<file path="src/rtl/axis_pkg.sv">
// axis_pkg: shared helpers for the AXI4-Stream FIFO, packed word sizing and disabled-field defaults.
package axis_pkg;

    localparam logic DEF_LAST = 1'b1;
    localparam logic DEF_KEEP = 1'b1;
    localparam logic DEF_SIDE = 1'b0;

    function automatic int word_width(
        input int dw,
        input int ke,
        input int kw,
        input int le,
        input int ie,
        input int iw,
        input int de,
        input int dsw,
        input int ue,
        input int uw
    );
        return dw + (ke != 0 ? kw : 0) + (le != 0 ? 1 : 0) + (ie != 0 ? iw : 0)
            + (de != 0 ? dsw : 0) + (ue != 0 ? uw : 0);
    endfunction

endpackage

</file>
<file path="src/rtl/axis_fifo_ram.sv">
// axis_fifo_ram: simple dual-port RAM, one write port and one synchronous read port, storage not reset.
module axis_fifo_ram #(
    parameter int WIDTH = 8,
    parameter int DEPTH = 16
) (
    input  logic                     clk,
    input  logic                     wr_en,
    input  logic [$clog2(DEPTH)-1:0] wr_addr,
    input  logic [WIDTH-1:0]         wr_data,
    input  logic                     rd_en,
    input  logic [$clog2(DEPTH)-1:0] rd_addr,
    output logic [WIDTH-1:0]         rd_data
);

    logic [WIDTH-1:0] mem [DEPTH];

    always_ff @(posedge clk) begin
        if (wr_en) mem[wr_addr] <= wr_data;
        if (rd_en) rd_data <= mem[rd_addr];
    end

endmodule

</file>
<file path="src/rtl/axis_fifo.sv">
// axis_fifo: single-clock AXI4-Stream FIFO, DEPTH beats of RAM plus one registered output beat.
module axis_fifo
    import axis_pkg::*;
#(
    parameter int DATA_WIDTH  = 8,
    parameter int KEEP_ENABLE = (DATA_WIDTH > 8),
    parameter int KEEP_WIDTH  = (DATA_WIDTH + 7) / 8,
    parameter int LAST_ENABLE = 0,
    parameter int ID_ENABLE   = 0,
    parameter int ID_WIDTH    = 8,
    parameter int DEST_ENABLE = 0,
    parameter int DEST_WIDTH  = 8,
    parameter int USER_ENABLE = 0,
    parameter int USER_WIDTH  = 1,
    parameter int DEPTH       = 16
) (
    input  logic                       clk,
    input  logic                       rst,
    input  logic [DATA_WIDTH-1:0]      s_axis_tdata,
    input  logic                       s_axis_tvalid,
    output logic                       s_axis_tready,
    input  logic                       s_axis_tlast,
    input  logic [KEEP_WIDTH-1:0]      s_axis_tkeep,
    input  logic [USER_WIDTH-1:0]      s_axis_tuser,
    input  logic [ID_WIDTH-1:0]        s_axis_tid,
    input  logic [DEST_WIDTH-1:0]      s_axis_tdest,
    output logic [DATA_WIDTH-1:0]      m_axis_tdata,
    output logic                       m_axis_tvalid,
    input  logic                       m_axis_tready,
    output logic                       m_axis_tlast,
    output logic [KEEP_WIDTH-1:0]      m_axis_tkeep,
    output logic [USER_WIDTH-1:0]      m_axis_tuser,
    output logic [ID_WIDTH-1:0]        m_axis_tid,
    output logic [DEST_WIDTH-1:0]      m_axis_tdest,
    output logic [$clog2(DEPTH):0]     status_count,
    output logic                       status_full,
    output logic                       status_empty
);

    localparam int AW  = $clog2(DEPTH);
    localparam int CW  = AW + 1;
    localparam int UO  = 0;
    localparam int DSO = UO + (USER_ENABLE != 0 ? USER_WIDTH : 0);
    localparam int IO  = DSO + (DEST_ENABLE != 0 ? DEST_WIDTH : 0);
    localparam int LO  = IO + (ID_ENABLE != 0 ? ID_WIDTH : 0);
    localparam int KO  = LO + (LAST_ENABLE != 0 ? 1 : 0);
    localparam int TO  = KO + (KEEP_ENABLE != 0 ? KEEP_WIDTH : 0);
    localparam int W   = word_width(DATA_WIDTH, KEEP_ENABLE, KEEP_WIDTH, LAST_ENABLE, ID_ENABLE,
                                    ID_WIDTH, DEST_ENABLE, DEST_WIDTH, USER_ENABLE, USER_WIDTH);

    logic [W-1:0]          wr_word;
    logic [W-1:0]          rd_word;
    logic [DATA_WIDTH-1:0] r_data;
    logic [KEEP_WIDTH-1:0] r_keep;
    logic                  r_last;
    logic [ID_WIDTH-1:0]   r_id;
    logic [DEST_WIDTH-1:0] r_dest;
    logic [USER_WIDTH-1:0] r_user;
    logic [AW:0]           wr_ptr;
    logic [AW:0]           rd_ptr;
    logic [AW:0]           fetch_ptr;
    logic                  s1_valid;
    logic                  full;
    logic                  push;
    logic                  out_hs;
    logic                  move;
    logic                  issue;
    logic                  unused_side;

    assign unused_side = ^{s_axis_tkeep, s_axis_tlast, s_axis_tid, s_axis_tdest, s_axis_tuser};

    assign wr_word[TO +: DATA_WIDTH] = s_axis_tdata;
    assign r_data = rd_word[TO +: DATA_WIDTH];

    generate
        if (KEEP_ENABLE != 0) begin : g_keep
            assign wr_word[KO +: KEEP_WIDTH] = s_axis_tkeep;
            assign r_keep = rd_word[KO +: KEEP_WIDTH];
        end else begin : g_nokeep
            assign r_keep = {KEEP_WIDTH{DEF_KEEP}};
        end
        if (LAST_ENABLE != 0) begin : g_last
            assign wr_word[LO] = s_axis_tlast;
            assign r_last = rd_word[LO];
        end else begin : g_nolast
            assign r_last = DEF_LAST;
        end
        if (ID_ENABLE != 0) begin : g_id
            assign wr_word[IO +: ID_WIDTH] = s_axis_tid;
            assign r_id = rd_word[IO +: ID_WIDTH];
        end else begin : g_noid
            assign r_id = {ID_WIDTH{DEF_SIDE}};
        end
        if (DEST_ENABLE != 0) begin : g_dest
            assign wr_word[DSO +: DEST_WIDTH] = s_axis_tdest;
            assign r_dest = rd_word[DSO +: DEST_WIDTH];
        end else begin : g_nodest
            assign r_dest = {DEST_WIDTH{DEF_SIDE}};
        end
        if (USER_ENABLE != 0) begin : g_user
            assign wr_word[UO +: USER_WIDTH] = s_axis_tuser;
            assign r_user = rd_word[UO +: USER_WIDTH];
        end else begin : g_nouser
            assign r_user = {USER_WIDTH{DEF_SIDE}};
        end
    endgenerate

    // A beat sitting in the RAM read register still owns its RAM slot until it
    // moves to the output register, which caps total occupancy at DEPTH+1.
    always_comb begin
        full   = (wr_ptr == {~rd_ptr[AW], rd_ptr[AW-1:0]});
        push   = s_axis_tvalid && s_axis_tready;
        out_hs = m_axis_tvalid && m_axis_tready;
        move   = s1_valid && (!m_axis_tvalid || m_axis_tready);
        issue  = (fetch_ptr != wr_ptr) && (!s1_valid || move);
    end

    assign s_axis_tready = !full && !rst;
    assign status_full   = full;
    assign status_empty  = (status_count == '0);

    axis_fifo_ram #(
        .WIDTH(W),
        .DEPTH(DEPTH)
    ) u_ram (
        .clk    (clk),
        .wr_en  (push),
        .wr_addr(wr_ptr[AW-1:0]),
        .wr_data(wr_word),
        .rd_en  (issue),
        .rd_addr(fetch_ptr[AW-1:0]),
        .rd_data(rd_word)
    );

    always_ff @(posedge clk or posedge rst) begin
        if (rst) begin
            wr_ptr        <= '0;
            rd_ptr        <= '0;
            fetch_ptr     <= '0;
            s1_valid      <= 1'b0;
            status_count  <= '0;
            m_axis_tvalid <= 1'b0;
            m_axis_tdata  <= '0;
            m_axis_tlast  <= 1'b0;
            m_axis_tkeep  <= '0;
            m_axis_tid    <= '0;
            m_axis_tdest  <= '0;
            m_axis_tuser  <= '0;
        end else begin
            if (push) wr_ptr <= wr_ptr + CW'(1);
            if (issue) fetch_ptr <= fetch_ptr + CW'(1);
            s1_valid     <= issue || (s1_valid && !move);
            status_count <= status_count + CW'(push) - CW'(out_hs);
            if (move) begin
                rd_ptr        <= rd_ptr + CW'(1);
                m_axis_tvalid <= 1'b1;
                m_axis_tdata  <= r_data;
                m_axis_tlast  <= r_last;
                m_axis_tkeep  <= r_keep;
                m_axis_tid    <= r_id;
                m_axis_tdest  <= r_dest;
                m_axis_tuser  <= r_user;
            end else if (out_hs) begin
                m_axis_tvalid <= 1'b0;
            end
        end
    end

endmodule

</file>
<file path="config.mk">
export PLATFORM = ihp-sg13g2
export DESIGN_NAME = axis_fifo
export DESIGN_NICKNAME = d
export VERILOG_FILES = /design/src/rtl/axis_pkg.sv /design/src/rtl/axis_fifo_ram.sv /design/src/rtl/axis_fifo.sv
export SDC_FILE = /design/constraint.sdc
export NUM_CORES = 1
export LEC_CHECK = 0
export BUFFER_PORTS_ARGS = -buffer_cell sg13g2_buf_1
export CAP_MARGIN = 5
export CORE_AREA = 18 18 196 155
export CTS_BUF_LIST = sg13g2_buf_2
export CTS_CLUSTER_SIZE = 8
export DETAILED_ROUTE_END_ITERATION = 10
export DIE_AREA = 0 0 214 173
export PLACE_DENSITY = 0.85
export SLEW_MARGIN = 0
export SYNTH_ARGS = -nofsm -noshare
export SYNTH_HDL_FRONTEND = slang
export SYNTH_SLANG_ARGS = --single-unit
</file>
<file path="constraint.sdc">
create_clock -name clk -period 3.7 [get_ports clk]
set_input_delay 0.74 -clock clk [delete_from_list [all_inputs] [get_ports clk]]
set_output_delay 0.74 -clock clk [all_outputs]
set_load 0.05 [all_outputs]
</file>
==> results of run 1 <==
## logic make-up after synthesis
kind of cell | share of synthesized area [%]
multiplexers | 25.9
other | 0.0998
XOR/XNOR | 2.80
flip-flops | 56.3
AND/OR/NAND/NOR | 5.12
buffers and inverters | 6.89
AO/OA/AOI/OAI | 2.97
## per-stage QoR
| stage | instances | worst slack, ns |
|---|---|---|
| final | 778 | 1.45 |
| after global routing | 778 | 1.19 |
| after CTS | 778 | 1.42 |
| after detailed placement | 722 | 1.33 |
| after global placement | 722 | 1.34 |
| after floorplan | 725 | 1.59 |
## cell usage in the layout (no fill, tap or decap), types with 5 or more instances in the layout
| cell type | Yosys | routed |
|---|---|---|
| buf_1 | 32 | 74 |
| nand3_1 | 10 | 10 |
| nor2b_1 | 5 | 5 |
| nor2_1 | 12 | 12 |
| a21oi_1 | 10 | 10 |
| inv_1 | 7 | 14 |
| xnor2_1 | 16 | 16 |
| o21ai_1 | 5 | 5 |
| a21o_1 | 9 | 9 |
| mux2_1 | 138 | 138 |
| xor2_1 | 12 | 12 |
| tielo | 1 | 17 |
| a22oi_1 | 14 | 14 |
| buf_2 | 6 | 49 |
| tiehi | 1 | 136 |
| nand2_1 | 18 | 18 |
| nand4_1 | 9 | 9 |
| dfrbpq_1 | 167 | 167 |
| mux4_1 | 33 | 33 |
| and2_1 | 6 | 6 |
## where the power goes
group,switching (mW),internal (mW)
Sequential,0.329,3.40
Clock,0.423,0.267
Combinational,0.748,0.934
Total,1.50,4.60
## worst max-delay path: cells and delay by family, from the launching register on
family                    cells  cell delay (ns)
and+or+nand+nor               3             0.47
DFF                           1             0.27
buffers and inverters         1             0.20
xor gates and xnor gates      1             0.13
## worst max path at each step
stage,endpoint,startpoint,slack [ns]
floorplan,u_ram.mem[13][0],rst,1.59
global route,s_axis_tready,wr_ptr[0],1.19
finish,s_axis_tready,wr_ptr[3],1.45
CTS,s_axis_tready,wr_ptr[3],1.42
global placement,u_ram.mem[10][2],s_axis_tvalid,1.34
detailed placement,u_ram.mem[10][2],s_axis_tvalid,1.33
## registers in the layout, indices dropped and copies added (netlist names)
name	flops
u_ram.rd_data	8
rd_ptr	5
m_axis_tvalid	1
m_axis_tdata	8
status_count	5
wr_ptr	5
u_ram.mem	128
s1_valid	1
m_axis_tkeep	1
fetch_ptr	5
## final cells by class
type | instances | area share, %
clock buffer | 49 | 2.83
clock inverter | 7 | 0.243
inverter | 8 | 0.289
multi-input combinational | 320 | 34.0
sequential | 167 | 52.1
tie | 153 | 7.07
timing repair buffer | 74 | 3.42
## layer usage
metal	track usage (%)	vias up	share of wire, %
Metal5	0	-	0.28
Metal4	0	4	2.4
Metal3	13.5	113	42
Metal2	22.1	2263	55
Metal1	-	2427	-
## cells in the mapped netlist, drive strengths merged (6+ instances only)
| master | instances | area, um2 |
|---|---|---|
| xnor2 | 16 | 232 |
| nand3 | 10 | 90.7 |
| dfrbpq | 167 | 8180 |
| a21oi | 11 | 105 |
| inv | 8 | 45.4 |
| xor2 | 12 | 174 |
| mux4 | 33 | 1260 |
| and2 | 6 | 54.4 |
| buf | 72 | 884 |
| nand2 | 18 | 131 |
| a22oi | 14 | 152 |
| nand4 | 9 | 98.0 |
| a21o | 9 | 114 |
| mux2 | 138 | 2500 |
| nor2 | 12 | 87.1 |
==> flow_summary.toml, run 1 <==
[cts]
clk_latency_ns = 0.43
tritoncts = "done"
clkTransAtPathRegs_ns = 0.07
clock-sinks = 167
htreeDepth = 5
clk_path_buf_depth = 3
cts_setup_buffers = 0
cts-resized-gates = 0
root_buffer = "buf_2"
hold_buffers = 0
cts_buffers = 49

[worst_setup_path]
path_common_cell = "nor2_1"
r2r_cells = 7
path_cells = "xnor2_1 -> nand4_1 -> nor2_1 -> nor2_1 -> buf_1"
cp.arrival_ns = 1.51
r2r_slack_ns = 1.74
required_ns = 2.96
cp-end-kind = "output pin"
critPathKind = "flop to output pin"
cp_slowest_stage_delay_ns = 0.27
r2r-start = "fetch_ptr[2]"
r2r-end = "u_ram.rd_data[7]"
cp_max_fo = 7
start_kind = "flop"
slowest_stage = "dfrbpq_1"

[sta]
drv_fanout = 1
finalSetupViolations = 0
finalHoldViolations = 0
fin_skew_ns = 0.0251
worst_pin_slew_ns = 0.669
rsz0062_at_grt = "no"
fmax_ghz = 0.445
fin_tns_setup_ns = 0
slew_violations = 0
min_period_ns = 2.25
fin_hold_ws_ns = 0.289
post-route-period-util_pct = 60.8
slew_headroom_pct = 73.3

[placement]
dpl.hpwl_mm = 17.7
port_buffers = 30
place.gp.congestion = 0.454
placed_cell_area_mm2 = 0.0152

[global_route]
grt_pass1_wl_mm = 37.2
track_usage_pct = 8.69
grt-ovfl-total = 0
grt_pass1_vias = 5129
grt_max_degree = 17
antenna_found_initial = 0

[logic_synthesis]
synth.distinct_cells = 37
netlist_area_mm2 = 0.0145
syn_area_per_cell_um2 = 25.3
synth_seq_cells = 167
ys.warnings.count = 1
synth_cells = 574
yosysSeqAreaShare_pct = 56.3
synthFlopType = "dfrbpq_1"

[cells_and_area]
area_growth_pct = 7.97
nNetsFinal = 804
num_antenna_cells = 0
multi_input_area_mm2 = 0.00534
fin_util_pct = 65.0
fin_area_mm2 = 0.0157
fillers = 1069
layout-drive-gt1-share_pct = 6.94
register_area_mm2 = 0.00818

[detailed_routing]
route.metal3.wl_mm = 10.2
viasPerCell = 6.18
drc_errors = 0
firstDrtPassIters = 5
wl_metal4_um = 566
vias = 4807
drt-initial-drc-count = 239
metal2_length_mm = 13.2
avgRoutedWirePerCell_um = 30.8
drtAntennaViolNets = 0
wl_mm = 23.9

[status]
violations = "fanout limit"
status = "finished with violations"

[floorplan]
ios = 67
die-area_mm2 = 0.0370
coreArea_mm2 = 0.0242
start_util_pct = 60.2
taps = 0
die_h_um = 173
die_w_um = 214
rows = 36

[power]
peakVddDrop_mv = 7.05
p_leak_nw = 623
power_density_mw_per_mm2 = 389
p_total_mw = 6.10

[flow_run]
cap_violations = 0

[min_path]
min-delay-start = "fetch_ptr[4]"
holdPathEnd = "fetch_ptr[4]"
holdPathStages = 1
hold_path_class = "flop to flop"
Power figures use the tool's default switching activity.
==> run 2: changes to the inputs <==
Settings changed: CORE_AREA 18 18 196 155 to 18 18 199 157, DIE_AREA 0 0 214 173 to 0 0 217 175, PLACE_DENSITY 0.85 to 0.82.
Clock period 3.7 ns to 2.3 ns, I/O delays scaled along.
==> run 2 against run 1 <==
  * The flow still finishes with violations (fanout limit)
  * Total power increased by 60%
  * Routed wire length decreased by 1.5%
  * Design area increased by 0.37%
  * Global-route usage decreased by 0.15 points
  * Worst hold slack got worse by 0.067 ns
  * Sequential cell count unchanged
  * Critical path type unchanged
  * Largest cell class unchanged
  * Largest power group unchanged
==> flow_summary.toml, run 2 (synthesis results as in run 1) <==
[detailed_routing]
firstDrtPassIters = 4
drtAntennaViolNets = 0
route.metal3.wl_mm = 10.3
drt-initial-drc-count = 277
metal2_length_mm = 12.8
drc_errors = 0
avgRoutedWirePerCell_um = 30.0
wl_metal4_um = 461
wl_mm = 23.6
viasPerCell = 6.12
vias = 4801

[sta]
finalSetupViolations = 0
worst_pin_slew_ns = 0.520
fin_tns_setup_ns = 0
slew_headroom_pct = 79.3
setup_ws_ns = 0.426
finalHoldViolations = 0
fin_skew_ns = 0.0246
slew_violations = 0
fmax_ghz = 0.534
rsz0062_at_grt = "no"
min_period_ns = 1.87
post-route-period-util_pct = 81.5
drv_fanout = 1

[worst_setup_path]
cp_max_fo = 4
critPathKind = "flop to output pin"
r2r_slack_ns = 0.73
start_kind = "flop"
cp.arrival_ns = 1.41
required_ns = 1.84
r2r_cells = 6
r2r-start = "wr_ptr[3]"
r2r-end = "u_ram.mem[7][7]"
cp-end-kind = "output pin"

[power]
pwr-share-seq_pct = 61.0
power_density_mw_per_mm2 = 621
p_leak_nw = 642
p_int_mw = 7.41
switchingPower_mw = 2.38
clkPwrFrac_pct = 11.3
peakVddDrop_mv = 8.09
pwr-share-comb_pct = 27.8
p_sw_share_pct = 24.3

[placement]
dp_slack_ns = 0.490
place.gp.congestion = 0.483
port_buffers = 30
dpl.hpwl_mm = 17.1

[cts]
clk_latency_ns = 0.44
cts-resized-gates = 0
cts_setup_buffers = 0
tritoncts = "done"
cts_buffers = 49
hold_buffers = 0
clkTransAtPathRegs_ns = 0.06
clk_path_buf_depth = 3
clock-sinks = 167
htreeDepth = 5
root_buffer = "buf_2"

[min_path]
hold_path_class = "input pin to flop"
holdPathEnd = "u_ram.mem[13][1]"
holdPathStages = 2
min-delay-start = "s_axis_tdata[1]"

[flow_run]
cap_violations = 0

[status]
status = "finished with violations"
violations = "fanout limit"

[cells_and_area]
fillers = 1115
area_growth_pct = 8.37
layout-drive-gt1-share_pct = 7.39
num_antenna_cells = 0
reg.largest.list = "u_ram.mem (128), m_axis_tdata (8), u_ram.rd_data (8)"
multi_input_area_mm2 = 0.00534
nNetsFinal = 811
top_register = "u_ram.mem"
largest_reg_flops = 128
final_cell_mix = "167 x dfrbpq_1, 138 x mux2_1, 136 x tiehi"
final_common_cell = "dfrbpq_1"
register_area_mm2 = 0.00818

[floorplan]
coreArea_mm2 = 0.0246
die_h_um = 175
start_util_pct = 59.2
die_w_um = 217
rows = 36
die-area_mm2 = 0.0380
ios = 67
taps = 0

[global_route]
track_usage_pct = 8.53
antenna_found_initial = 0
grt_max_degree = 17
grt_pass1_wl_mm = 37.5
grt_pass1_vias = 5152
grt-ovfl-total = 0
run 2: cell types whose count changed in the layout (fill, tap and decap cells not counted), sizes merged:
| cell | previous run | this run |
|---|---|---|
| buf | 123 | 130 |
run 2: final cells by class:
class	instances	share of cell area, %
flip-flops and latches	167	51.9
inverters	8	0.288
clock buffers	49	2.82
tie cells	153	7.05
multi-input cells	320	33.9
clock inverters	7	0.242
repair buffers	81	3.78
run 2: worst max-delay path by stage:
| stage | from | to | depth (start not counted) |
|---|---|---|---|
| after floorplan | rst | u_ram.mem[13][0] | 6 |
| after global placement | rst | u_ram.mem[13][6] | 7 |
| after detailed placement | rst | u_ram.mem[9][0] | 7 |
| after CTS | rd_ptr[1] | s_axis_tready | 4 |
| after global routing | wr_ptr[3] | s_axis_tready | 5 |
| final | wr_ptr[3] | s_axis_tready | 5 |
run 2: power by group through the flow:
stage | sequential, mW | clock (mW) | combinational (mW)
6_report | 5.96 | 1.10 | 2.72
5_1_grt | 6.05 | 1.23 | 2.91
4_1_cts | 5.97 | 1.10 | 2.71
3_5_place_dp | 6.04 | 0 | 2.69
3_3_place_gp | 5.97 | 0 | 2.62
2_1_floorplan | 5.96 | 0 | 2.29
run 2: worst max-delay path, cell delays in order (launching register included):
cell	delay [ns]
dfrbpq_1	0.24
xnor2_1	0.12
nand4_1	0.20
nor2_1	0.15
nor2_1	0.06
buf_1	0.19
run 2: routing by layer:
metal	track usage (%)	vias up	part of all wire (%)
Metal1	-	2454	-
Metal2	21.5	2256	54
Metal3	13.5	91	44
Metal4	0.0351	0	2.0
Metal5	0	-	0
run 2: through the flow:
stage	power, mW	utilization [%]	std cells	cell area (um2)	hold slack [ns]
6_report	9.79	64.2	785	15800	0.222
5_1_grt	10.2	64.2	785	15800	0.159
4_1_cts	9.78	64.2	785	15800	0.205
3_5_place_dp	8.73	62.2	729	15300	0.277
3_3_place_gp	8.59	62.2	729	15300	0.276
2_1_floorplan	8.25	-	725	15600	0.264
==> run 3: changes to the inputs <==
Settings changed: ABC_AREA set to 1, CORE_AREA 18 18 199 157 to 18 18 198 156, DIE_AREA 0 0 217 175 to 0 0 216 174.
Clock period 2.3 ns to 1.85 ns, I/O delays scaled along.
==> run 3 against run 2 <==
  * The flow still finishes with violations (fanout limit)
  * Non-clock buffer count increased by 34
  * Synthesized area decreased by 1.5%
  * Global-route usage increased by 0.64 points
  * Die area decreased by 1.0%
  * Design area increased by 1.7%
  * Critical path depth increased by 6
  * Final cell count increased by 42%
  * Sequential power increased by 29%
  * Core utilization increased by 1.5 points
  * Total power increased by 29%
  * Combinational power increased by 32%
  * Largest power group unchanged
==> flow_summary.toml, run 3 <==
[floorplan]
ios = 67
rows = 36
die-area_mm2 = 0.0376
die_h_um = 174
taps = 0
coreArea_mm2 = 0.0244
die_w_um = 216
start_util_pct = 58.6

[detailed_routing]
drt-initial-drc-count = 376
drtAntennaViolNets = 0
viasPerCell = 5.58
firstDrtPassIters = 4
vias = 6212
avgRoutedWirePerCell_um = 23.1
drc_errors = 0
wl_mm = 25.8

[cts]
htreeDepth = 5
cts-resized-gates = 0
clock-sinks = 167
clk_latency_ns = 0.44
clkTransAtPathRegs_ns = 0.06
tritoncts = "done"
hold_buffers = 0
root_buffer = "buf_2"
cts_setup_buffers = 0
clk_path_buf_depth = 3
cts_buffers = 49

[logic_synthesis]
yosysSeqAreaShare_pct = 57.1
synth_common_cells = "177 x nand2_1, 167 x dfrbpq_1, 151 x o21ai_1"
yosysMostFrequentCell = "nand2_1"
ys_top_cells_by_area = "dfrbpq_1 57%, o21ai_1 9.6%, nand2_1 9.0%, nand3_1 4.8%, nand2b_1 3.5%"
ys.warnings.count = 1
synth.distinct_cells = 26
netlist_area_mm2 = 0.0143
syn_area_per_cell_um2 = 16.5
yosys.area.top_type = "dfrbpq_1"
synth_cells = 867
synthFlopType = "dfrbpq_1"
synth_top_area_share_pct = 57.1
synth_seq_cells = 167

[placement]
dp_slack_ns = 0.225
port_buffers = 30
dpl.hpwl_mm = 19.6
placed_cell_area_mm2 = 0.0155
place.gp.congestion = 0.496

[global_route]
grt_max_degree = 17
track_usage_pct = 9.18
antenna_found_initial = 0
grt_pass1_wl_mm = 41.1
grt_pass1_vias = 6466
grt-ovfl-total = 0

[cells_and_area]
multi_input_area_mm2 = 0.00519
fin_area_mm2 = 0.0160
largest_reg_flops = 128
area_growth_pct = 11.9
reg.largest.list = "u_ram.mem (128), m_axis_tdata (8), u_ram.rd_data (8)"
final_common_cell = "nand2_1"
final_cell_mix = "177 x nand2_1, 167 x dfrbpq_1, 151 x o21ai_1"
top_register = "u_ram.mem"
fillers = 1259
register_area_mm2 = 0.00818
layout-drive-gt1-share_pct = 6.55
nNetsFinal = 1140
num_antenna_cells = 0
fin_util_pct = 65.6

[sta]
setup_ws_ns = 0.141
fin_tns_setup_ns = 0
finalSetupViolations = 0
drv_fanout = 1
min_period_ns = 1.71
slew_headroom_pct = 86.7
worst_pin_slew_ns = 0.333
post-route-period-util_pct = 92.4
rsz0062_at_grt = "no"
fmax_ghz = 0.585
finalHoldViolations = 0
slew_violations = 0
fin_skew_ns = 0.0309

[worst_setup_path]
cp_max_fo = 8
setup.worst_path.start = "wr_ptr[3]"
start_kind = "flop"
r2r-start = "wr_ptr[3]"
critPathKind = "flop to flop"
required_ns = 2.14
cp-end-kind = "flop"
cp.arrival_ns = 1.99

[min_path]
min-delay-start = "s_axis_tdata[6]"
hold_path_class = "input pin to flop"

[status]
violations = "fanout limit"
status = "finished with violations"

[flow_run]
cap_violations = 0

[power]
p_leak_nw = 585
peakVddDrop_mv = 7.13
power_density_mw_per_mm2 = 788
-- run 3: cell types whose count changed after synthesis, moves of 13 or more --
cell and change:
a21oi_1 +13, nand2_1 +159, mux4_1 -33, inv_1 +30, buf_1 +16, o21ai_1 +146, mux2_1 -138, nand2_2 +17
nand3_1 +66, nand2b_1 +51
-- run 3: cell type report --
cell class	count	share of cell area (%)
Tie cell	153	6.93
Multi-Input combinational cell	583	32.4
Sequential cell	167	51.0
Clock inverter	7	0.238
Timing Repair Buffer	115	5.24
Inverter	40	1.41
Clock buffer	49	2.77
-- run 3: metrics by stage --
stage | power, mW | std cells | hold slack [ns]
after floorplan | 10.3 | 1018 | 0.264
after global placement | 11.1 | 1058 | 0.274
after detailed placement | 11.3 | 1058 | 0.277
after CTS | 12.6 | 1114 | 0.146
after global routing | 13.3 | 1114 | 0.110
final | 12.6 | 1114 | 0.164
-- run 3: logic make-up (layout without fill, tap and decap cells) --
| logic type | after synthesis | count (layout) | synth area share, % |
|---|---|---|---|
| compound gates | 199 | 199 | 13.1 |
| xor+xnor | 26 | 26 | 2.63 |
| buf+inv | 115 | 211 | 6.56 |
| flops | 167 | 167 | 57.1 |
| other cells | 2 | 153 | 0.101 |
| simple gates | 358 | 358 | 20.5 |
-- run 3: path summary, 6_finish.rpt --
check	to	slack [ns]	cells after the start
max in group asynchronous	m_axis_tdata[4]	0.93	5
max reg2reg	u_ram.mem[9][1]	0.14	11
min in group asynchronous	m_axis_tdata[1]	0.37	3
min	u_ram.mem[1][6]	0.16	3
max	u_ram.mem[9][1]	0.14	11
min reg2reg	u_ram.mem[5][6]	0.30	2
-- run 3: routing by layer --
metal,wire (um),global-route usage (%)
Metal5,96,0.0727
Metal4,529,0.0118
Metal3,12300,15.9
Metal2,12900,21.4
-- run 3: report_power, final --
group / internal (mW) / switching [mW]
sequential: 7.04 / 0.620
clock: 0.534 / 0.855
combinational: 1.34 / 2.25
-- run 3: critical path, stage by stage (launching register included) --
cell	delay (ns)
dfrbpq_1	0.32
xor2_1	0.15
nor2_1	0.06
nand2_2	0.05
nand3_1	0.15
buf_2	0.16
inv_4	0.06
nand2_1	0.10
inv_2	0.11
nand2_2	0.12
buf_1	0.16
o21ai_1	0.11
